[src/rtl/multicycle_control.sv]
// -----------------------------------------------------------------------------
// multicycle_control
//
// Control FSM for a multi-cycle MIPS datapath. It sequences the shared ALU,
// the unified instruction/data memory and the register file over 3-5 cycles
// per instruction (R-type, j, beq, addiu, lw, sw). Memory states wait on a
// ready handshake, and a watchdog aborts an access that never completes.
//
// Ports:
//   clock_in         system clock, rising edge
//   reset_in         synchronous reset, active-high (forces all outputs to 0)
//   opcode_in[5:0]   opcode from the instruction register
//   memReady_in      memory completed the current access this cycle
//   pcWrite_out      unconditional PC write
//   pcWriteCond_out  PC write gated by ALU zero
//   pcSource_out     PC mux: 00 ALU, 01 ALUOut, 10 jump target
//   iorD_out         memory address mux: 0 PC, 1 ALUOut
//   memRead_out      memory read request
//   memWrite_out     memory write request
//   irWrite_out      load instruction register
//   memtoReg_out     write-back data mux: 1 memory data register
//   regDst_out       destination register mux: 1 rd, 0 rt
//   regWrite_out     register file write enable
//   aluSrcA_out      ALU A mux: 0 PC, 1 register A
//   aluSrcB_out      ALU B mux: 00 B, 01 4, 10 sign-ext imm, 11 shifted imm
//   aluOp_out        00 add, 01 subtract, 10 funct field
//   state_out[3:0]   current state encoding (debug)
//   instrDone_out    pulse in the final cycle of a completed instruction
//   illegal_out      pulse one cycle after decoding an unsupported opcode
//   memError_out     pulse one cycle after a memory wait timeout
// -----------------------------------------------------------------------------
module multicycle_control #(
    parameter int MEM_TIMEOUT = 15
) (
    input  logic       clock_in,
    input  logic       reset_in,
    input  logic [5:0] opcode_in,
    input  logic       memReady_in,
    output logic       pcWrite_out,
    output logic       pcWriteCond_out,
    output logic [1:0] pcSource_out,
    output logic       iorD_out,
    output logic       memRead_out,
    output logic       memWrite_out,
    output logic       irWrite_out,
    output logic       memtoReg_out,
    output logic       regDst_out,
    output logic       regWrite_out,
    output logic       aluSrcA_out,
    output logic [1:0] aluSrcB_out,
    output logic [1:0] aluOp_out,
    output logic [3:0] state_out,
    output logic       instrDone_out,
    output logic       illegal_out,
    output logic       memError_out
);

    typedef enum logic [3:0] {
        ST_FETCH    = 4'd0,
        ST_DECODE   = 4'd1,
        ST_MEMADDR  = 4'd2,
        ST_MEMREAD  = 4'd3,
        ST_MEMWB    = 4'd4,
        ST_MEMWRITE = 4'd5,
        ST_REXEC    = 4'd6,
        ST_RWB      = 4'd7,
        ST_BRANCH   = 4'd8,
        ST_JUMP     = 4'd9,
        ST_ADDIEXEC = 4'd10,
        ST_ADDIWB   = 4'd11
    } state_t;

    localparam logic [5:0] OP_RTYPE = 6'b000000;
    localparam logic [5:0] OP_J     = 6'b000010;
    localparam logic [5:0] OP_BEQ   = 6'b000100;
    localparam logic [5:0] OP_ADDIU = 6'b001001;
    localparam logic [5:0] OP_LW    = 6'b100011;
    localparam logic [5:0] OP_SW    = 6'b101011;

    // Last counter value before the watchdog fires.
    localparam logic [7:0] TIMEOUT_LAST = 8'(MEM_TIMEOUT - 1);

    state_t     r_state;
    state_t     w_next_state;
    logic [7:0] r_wait_cnt;
    logic       r_illegal;
    logic       r_mem_error;
    logic       w_wait_state;
    logic       w_timeout;
    logic       w_illegal;

    // States that stall on the memory handshake.
    assign w_wait_state = (r_state == ST_FETCH) || (r_state == ST_MEMREAD) ||
                          (r_state == ST_MEMWRITE);

    // Ready in the final wait cycle wins over the timeout.
    assign w_timeout = w_wait_state && !memReady_in && (r_wait_cnt == TIMEOUT_LAST);

    // Next-state logic.
    always_comb begin
        // NOTE: every variable gets a default before the case so no path
        // leaves it unassigned, which would otherwise infer a latch.
        w_next_state = r_state;
        w_illegal    = 1'b0;
        case (r_state)
            ST_FETCH: begin
                if (memReady_in) w_next_state = ST_DECODE;
                else             w_next_state = ST_FETCH;
            end
            ST_DECODE: begin
                case (opcode_in)
                    OP_LW, OP_SW: w_next_state = ST_MEMADDR;
                    OP_RTYPE:     w_next_state = ST_REXEC;
                    OP_BEQ:       w_next_state = ST_BRANCH;
                    OP_J:         w_next_state = ST_JUMP;
                    OP_ADDIU:     w_next_state = ST_ADDIEXEC;
                    default: begin
                        w_next_state = ST_FETCH;
                        w_illegal    = 1'b1;
                    end
                endcase
            end
            ST_MEMADDR:  w_next_state = (opcode_in == OP_LW) ? ST_MEMREAD : ST_MEMWRITE;
            ST_MEMREAD: begin
                if (memReady_in)    w_next_state = ST_MEMWB;
                else if (w_timeout) w_next_state = ST_FETCH;
                else                w_next_state = ST_MEMREAD;
            end
            ST_MEMWRITE: begin
                if (memReady_in)    w_next_state = ST_FETCH;
                else if (w_timeout) w_next_state = ST_FETCH;
                else                w_next_state = ST_MEMWRITE;
            end
            ST_REXEC:    w_next_state = ST_RWB;
            ST_ADDIEXEC: w_next_state = ST_ADDIWB;
            ST_MEMWB, ST_RWB, ST_BRANCH, ST_JUMP, ST_ADDIWB:
                         w_next_state = ST_FETCH;
            default:     w_next_state = ST_FETCH;  // unreachable encodings recover
        endcase
    end

    // State register, wait counter and the delayed status pulses.
    always_ff @(posedge clock_in) begin
        // NOTE: sequential state uses non-blocking assignments so every
        // register samples the pre-edge values regardless of statement order.
        if (reset_in) begin
            r_state     <= ST_FETCH;
            r_wait_cnt  <= 8'd0;
            r_illegal   <= 1'b0;
            r_mem_error <= 1'b0;
        end else begin
            r_state     <= w_next_state;
            r_illegal   <= w_illegal;
            r_mem_error <= w_timeout;
            // A timeout in FETCH keeps the state, so it clears explicitly.
            if (w_timeout || (w_next_state != r_state))
                r_wait_cnt <= 8'd0;
            else if (w_wait_state && !memReady_in)
                r_wait_cnt <= r_wait_cnt + 8'd1;
        end
    end

    // Control outputs, decoded from the state; all forced low during reset.
    always_comb begin
        pcWrite_out     = 1'b0;
        pcWriteCond_out = 1'b0;
        pcSource_out    = 2'b00;
        iorD_out        = 1'b0;
        memRead_out     = 1'b0;
        memWrite_out    = 1'b0;
        irWrite_out     = 1'b0;
        memtoReg_out    = 1'b0;
        regDst_out      = 1'b0;
        regWrite_out    = 1'b0;
        aluSrcA_out     = 1'b0;
        aluSrcB_out     = 2'b00;
        aluOp_out       = 2'b00;
        instrDone_out   = 1'b0;
        state_out       = r_state;
        illegal_out     = r_illegal;
        memError_out    = r_mem_error;
        case (r_state)
            ST_FETCH: begin
                memRead_out = 1'b1;
                aluSrcB_out = 2'b01;
                irWrite_out = memReady_in;
                pcWrite_out = memReady_in;
            end
            ST_DECODE: aluSrcB_out = 2'b11;
            ST_MEMADDR: begin
                aluSrcA_out = 1'b1;
                aluSrcB_out = 2'b10;
            end
            ST_MEMREAD: begin
                memRead_out = 1'b1;
                iorD_out    = 1'b1;
            end
            ST_MEMWB: begin
                memtoReg_out  = 1'b1;
                regWrite_out  = 1'b1;
                instrDone_out = 1'b1;
            end
            ST_MEMWRITE: begin
                memWrite_out  = 1'b1;
                iorD_out      = 1'b1;
                instrDone_out = memReady_in;
            end
            ST_REXEC: begin
                aluSrcA_out = 1'b1;
                aluOp_out   = 2'b10;
            end
            ST_RWB: begin
                regDst_out    = 1'b1;
                regWrite_out  = 1'b1;
                instrDone_out = 1'b1;
            end
            ST_BRANCH: begin
                aluSrcA_out     = 1'b1;
                aluOp_out       = 2'b01;
                pcWriteCond_out = 1'b1;
                pcSource_out    = 2'b01;
                instrDone_out   = 1'b1;
            end
            ST_JUMP: begin
                pcWrite_out   = 1'b1;
                pcSource_out  = 2'b10;
                instrDone_out = 1'b1;
            end
            ST_ADDIEXEC: begin
                aluSrcA_out = 1'b1;
                aluSrcB_out = 2'b10;
            end
            ST_ADDIWB: begin
                regWrite_out  = 1'b1;
                instrDone_out = 1'b1;
            end
            default: ;
        endcase
        if (reset_in) begin
            pcWrite_out     = 1'b0;
            pcWriteCond_out = 1'b0;
            pcSource_out    = 2'b00;
            iorD_out        = 1'b0;
            memRead_out     = 1'b0;
            memWrite_out    = 1'b0;
            irWrite_out     = 1'b0;
            memtoReg_out    = 1'b0;
            regDst_out      = 1'b0;
            regWrite_out    = 1'b0;
            aluSrcA_out     = 1'b0;
            aluSrcB_out     = 2'b00;
            aluOp_out       = 2'b00;
            instrDone_out   = 1'b0;
            state_out       = 4'd0;
            illegal_out     = 1'b0;
            memError_out    = 1'b0;
        end
    end

endmodule

[config.mk]
export PLATFORM = ihp-sg13g2
export DESIGN_NAME = multicycle_control
export DESIGN_NICKNAME = d
export VERILOG_FILES = /design/src/rtl/multicycle_control.sv
export SDC_FILE = /design/constraint.sdc
export NUM_CORES = 1
export LEC_CHECK = 0
export ABC_CLOCK_PERIOD_IN_PS = 2300
export BUFFER_PORTS_ARGS = -buffer_cell sg13g2_buf_4
export CAP_MARGIN = 30
export CORE_MARGIN = 20
export CORE_UTILIZATION = 50
export CTS_BUF_LIST = sg13g2_buf_16
export DETAILED_ROUTE_END_ITERATION = 10
export PLACE_DENSITY_LB_ADDON = 0.08
export SLEW_MARGIN = 30
export SYNTH_ARGS = -nofsm -noshare
export SYNTH_HDL_FRONTEND = slang
export SYNTH_SLANG_ARGS = --single-unit
[constraint.sdc]
create_clock -name clock_in -period 2.3 [get_ports clock_in]
set_input_delay 0.46 -clock clock_in [delete_from_list [all_inputs] [get_ports clock_in]]
set_output_delay 0.46 -clock clock_in [all_outputs]
set_load 0.005 [all_outputs]
==> results of run 1 <==
## sequential cells by signal, summed over array words and instances (netlist names)
name	cells
r_state	4
r_illegal	1
r_wait_cnt	8
r_mem_error	1
## synth_stat cells
cell	number	area, um^2
buf_8	1	23.6
buf_2	4	36.3
dfrbpq_1	14	686
inv_1	5	27.2
buf_4	1	14.5
nand3b_1	1	12.7
and2_1	3	27.2
nor3_1	15	136
nor2_2	2	21.8
and4_1	2	29.0
or3_1	2	25.4
xnor2_1	2	29.0
nand3_1	7	63.5
or2_1	7	63.5
nor3_2	1	16.3
nand2_1	4	29.0
buf_1	7	50.8
or4_1	2	29.0
a22oi_1	2	21.7
and3_1	2	25.4
nand4_1	5	54.4
a221oi_1	2	29.0
a21o_1	1	12.7
nor2b_1	6	54.4
nand2b_2	2	29.0
o21ai_1	6	54.4
xor2_1	10	145
nor4_1	13	142
and3_2	1	12.7
a21oi_1	11	99.8
nand2b_1	7	63.5
nor2_1	13	94.3
tiehi	1	7.26
## area by class of cell
cell class                      count  area [um^2]  share of cell area (%)
Sequential cell                    14          686                    24.5
Timing Repair Buffer               41          523                    18.7
Multi-Input combinational cell    129         1320                    47.3
Inverter                            5         27.2                   0.974
Tie cell                           14          102                    3.64
Clock buffer                        3          136                    4.87
## layer usage
metal / global-route usage (%) / part of all wire, %
Metal4: 0.355 / 5.0
Metal5: 0 / 0
Metal3: 9.42 / 45
Metal2: 16.4 / 50
## power breakdown
group	total, mW	switching [mW]	internal, mW
Clock	0.255	0.0651	0.190
Combinational	0.0737	0.0424	0.0313
Sequential	0.339	0.00377	0.336
Total	0.668	0.111	0.557
## cells in the final DEF, fill, tap and decap left out, types with 3 or more instances in the layout
cell / instances
buf_16: 3
nor4_1: 13
nor2_1: 13
nand4_1: 5
nand2b_1: 7
buf_4: 31
inv_1: 5
nand2_1: 4
and2_1: 3
a21oi_1: 11
dfrbpq_1: 14
xor2_1: 10
o21ai_1: 6
buf_1: 10
or2_1: 7
tiehi: 14
nor2b_1: 6
nand3_1: 7
nor3_1: 15
## cell families (layout without fill, tap and decap cells)
logic type	after synthesis	count (layout)
AND/OR/NAND/NOR	95	95
AO/OA/AOI/OAI	22	22
buffers and inverters	18	49
flip-flops	14	14
XOR/XNOR	12	12
other	1	14
## worst paths after layout
check,cells past startpoint,slack [ps],endpoint
hold / removal,2,350,r_wait_cnt[3]
hold reg to reg,2,350,r_wait_cnt[3]
setup reg to reg,6,670,r_wait_cnt[1]
setup / recovery,6,670,r_wait_cnt[1]
## critical path, stage by stage (launching register included)
cell	delay (ps)
dfrbpq_1	260
or2_1	210
buf_1	170
nor3_1	90
a221oi_1	170
nand3_1	340
nor4_1	230
==> flow_metrics.tcl, run 1 <==
set metrics [dict create \
    status "finished clean" \
    drc 0 \
    synth_compound_area_share_pct 10.0 \
    hpwl_um 3880 \
    die_h_um 106 \
    crit_fanout 8 \
    cp-end-kind "flip-flop" \
    io_buffers 31 \
    fin_crit_ps 1630 \
    avgSynthCellArea_um2 13.4 \
    final_util_pct 70.8 \
    yosys_warnings 1 \
    required_ps 2260 \
    p_per_area_mw_per_mm2 239 \
    p_leak_nw 92.2 \
    yosysSeqAreaShare_pct 31.7 \
    synthXorXnorAreaFrac_pct 8.04 \
    fin_area_mm2 0.00279 \
    fin_skew_ps 0.700 \
    post-place-ws_ps 619 \
    path_clk_slew_ps 20 \
    maxSlewHeadroom_pct 86.7 \
    antenna_found_initial 0 \
    grt_max_degree 9 \
    grt_pass1_wl_um 7770 \
    yosys.area_share.simple_pct 42.9 \
    wl_metal4_um 240 \
    wl_um 4770 \
    grtUsageTotal_pct 6.30 \
    min-delay-start "r_wait_cnt[3]" \
    row_count 16 \
    placed_cells_incl_taps 203 \
    via_per_inst 6.25 \
    synth_comb_area_leader "simple AND/OR/NAND/NOR gates" \
    taps 0 \
    cts_tree "done" \
    drv_fanout 0 \
    cts_resized 0 \
    max_freq_mhz 613 \
    drive_gt1_share_pct 19.4 \
    startpoint_type "flip-flop" \
    worstSetupStartpoint "r_state[2]" \
    wl_metal2_um 2400 \
    tightestPinTransition_ps 333 \
    clk_latency_ps 120 \
    layout.nets 217 \
    drt_iter0_drc 134 \
    fin_crit_sh_pct 71.0 \
    root_buffer "buf_16" \
    synthMuxAreaShare_pct 0 \
    overflow 0 \
    cts_buffers 3 \
    ant_nets 0 \
    drt_pass1_iterations 4 \
    gp_congestion 0.507 \
    drv_cap 0 \
    io_pins 32 \
    core_mm2 0.00395 \
    netlist_area_mm2 0.00217 \
    area_growth_pct 29.0 \
    hp-class "flip-flop to flip-flop" \
    syn_inst 162 \
    wl_per_cell_um 23.1 \
    num_vias 1287 \
    synth_seq_cells 14 \
    fillers 188 \
    setup_tns_ps 0 \
    die-area_mm2 0.0112 \
    route.metal3.wl_um 2120 \
    fin_ws_ps 667 \
    start_util_pct 54.9 \
    synth_cell_types 33 \
    final_cells 206 \
    rsz0062_at_grt "false" \
    holdWs_ps 346 \
    worstSetupPathType "flip-flop to flip-flop" \
    h-tree-depth 1 \
    cts_buffer_depth 2 \
    hold_viol 0 \
    peakVddDrop_mv 1.61 \
    drv_slew 0 \
    finalSetupViolCount 0 \
    cts_sinks 14 \
    placed_area_mm2 0.00266 \
    cp.arrival_ps 1590 \
    total_power_uw 668 \
    grt_pass1_vias 1267 \
    antenna_cells 0 \
    hold_buffers 0 \
    fp.dieW_um 106 \
    r2r-start "r_state[2]" \
    cts_post_setup_buffers_inserted 0 \
]
(Power assumes the default switching activity.)
==> run 2: changes to the inputs <==
ABC_CLOCK_PERIOD_IN_PS = 1540   (was 2300)
clock period = 1.54 ns   (was 2.3 ns; I/O delays follow)
==> run 2 against run 1 <==
  * Clock power rose by 49%
  * Combinational power grew 52%
  * Non-clock buffer count increased by 4
  * Sequential cell count did not move
  * Die area unchanged
  * Total power increased by 50%
  * Routed wire length increased by 1.5%
  * Via count is 0.62% higher
==> flow_metrics.tcl, run 2 (synthesized netlist as in run 1, its figures left out) <==
set metrics [dict create \
    status "finished clean" \
    tightestPinTransition_ps 273 \
    max_freq_mhz 704 \
    fin_crit_ps 1420 \
    fin_skew_ps 0.539 \
    via_per_inst 6.17 \
    drv_cap 0 \
    hold_viol 0 \
    wl_um 4840 \
    path_clk_slew_ps 20 \
    cp.arrival_ps 1110 \
    num_vias 1295 \
    antenna_found_initial 0 \
    grtUsageTotal_pct 6.47 \
    grt_pass1_vias 1322 \
    worst-path-stages 5 \
    area_growth_pct 31.3 \
    start_util_pct 54.9 \
    p_per_area_mw_per_mm2 351 \
    hpwl_um 3920 \
    row_count 16 \
    drv_slew 0 \
    finalSetupViolCount 0 \
    timing.rr.end "r_wait_cnt[7]" \
    r2r_slack_ps 130 \
    whs_endpoint "r_state[3]" \
    hold_buffers 0 \
    critPathSlowestCell "dfrbpq_1" \
    p_leak_nw 90.4 \
    final_cells 210 \
    wl_per_cell_um 23.0 \
    root_buffer "buf_16" \
    cts_buffer_depth 2 \
    setup_tns_ps 0 \
    core_mm2 0.00395 \
    cts_sinks 14 \
    regMostFlops "r_wait_cnt" \
    drive_gt1_share_pct 21.0 \
    grt_pass1_wl_um 8020 \
    layout_commonest_cell "buf_4" \
    cts_tree "done" \
    placed_cells_incl_taps 206 \
    io_buffers 31 \
    maxSlewHeadroom_pct 89.1 \
    total_power_uw 999 \
    required_ps 1230 \
    overflow 0 \
    layout_common_cells "buf_4, nor3_1, dfrbpq_1, tiehi, nor2_1" \
    fp.dieW_um 106 \
    worstSetupPathType "flip-flop to primary output" \
    crit_path_cell_trace "or2_1 -> buf_1 -> nor4_2 -> or2_1 -> buf_4" \
    ant_nets 0 \
    drt_pass1_iterations 4 \
    drv_fanout 0 \
    worst-path-buf-inv 2 \
    cts_buffers 3 \
    drc 0 \
    crit_family "simple AND/OR/NAND/NOR gates" \
    r2r_cells 6 \
    io_pins 32 \
    drt_iter0_drc 112 \
    peakVddDrop_mv 3.80 \
    cp_common_cell "or2_1" \
    rsz0062_at_grt "false" \
    min-delay-start "r_state[2]" \
    fin_crit_sh_pct 92.3 \
    largest_reg_flops 8 \
    taps 0 \
    layout.nets 221 \
    startpoint_type "flip-flop" \
    h-tree-depth 1 \
    die-area_mm2 0.0112 \
    cp_slowest_stage_delay_ps 240 \
    reg.largest.list "r_wait_cnt: 8 flops, r_state: 4 flops" \
    r2r-start "r_state[0]" \
    crit_fanout 8 \
    cp-end-kind "primary output" \
    hp-class "flip-flop to flip-flop" \
    die_h_um 106 \
    min_path_cells 1 \
    clk_latency_ps 120 \
    grt_max_degree 9 \
    antenna_cells 0 \
    gp_congestion 0.505 \
]
## run 2: cell count changes in the layout (fill, tap and decap cells not counted), sizes merged
cell,before,now
buf,44,48
## run 2: area by class of cell
cell class,count,area [um^2]
Inverter,5,27.2
Multi-Input combinational cell,129,1330
Tie cell,14,102
Sequential cell,14,686
Clock buffer,3,136
Fill cell,189,1100
Timing Repair Buffer,45,562
## run 2: worst max-delay path by stage
stage | slack, ps | start | end
3_3_place_gp | 120 | opcode_in[1] | r_wait_cnt[3]
3_5_place_dp | 50 | opcode_in[1] | r_wait_cnt[6]
2_1_floorplan | 320 | reset_in | pcWrite_out
6_report | 120 | r_state[3] | pcWrite_out
5_1_grt | 30 | r_state[0] | r_wait_cnt[7]
4_1_cts | 40 | r_state[3] | pcWrite_out
## run 2: power breakdown
| part | internal [mW] | switching [mW] |
|---|---|---|
| clock network | 0.283 | 0.0956 |
| logic | 0.0488 | 0.0632 |
| registers | 0.501 | 0.00691 |
| total | 0.833 | 0.166 |
## run 2: stage by stage
step	instance area (um^2)	hold slack, ps	worst slack (ps)	utilization [%]
final	2840	329	119	72.1
after floorplan	2260	320	318	-
after CTS	2820	330	35.4	71.4
after detailed placement	2680	322	45.7	68.0
after global placement	2680	324	119	68.0
after global routing	2840	338	25.6	72.1
## run 2: per-layer routing
metal	vias up	track usage, %	wire length, um
Metal5	-	0	0
Metal4	0	0.532	280
Metal1	670	-	-
Metal3	44	9.95	2090
Metal2	581	16.3	2470
## run 2: timing repair
action                                  CTS  global route
endpoints found under the setup margin    0             2
setup buffers                             0             1
resized for setup                         0             1
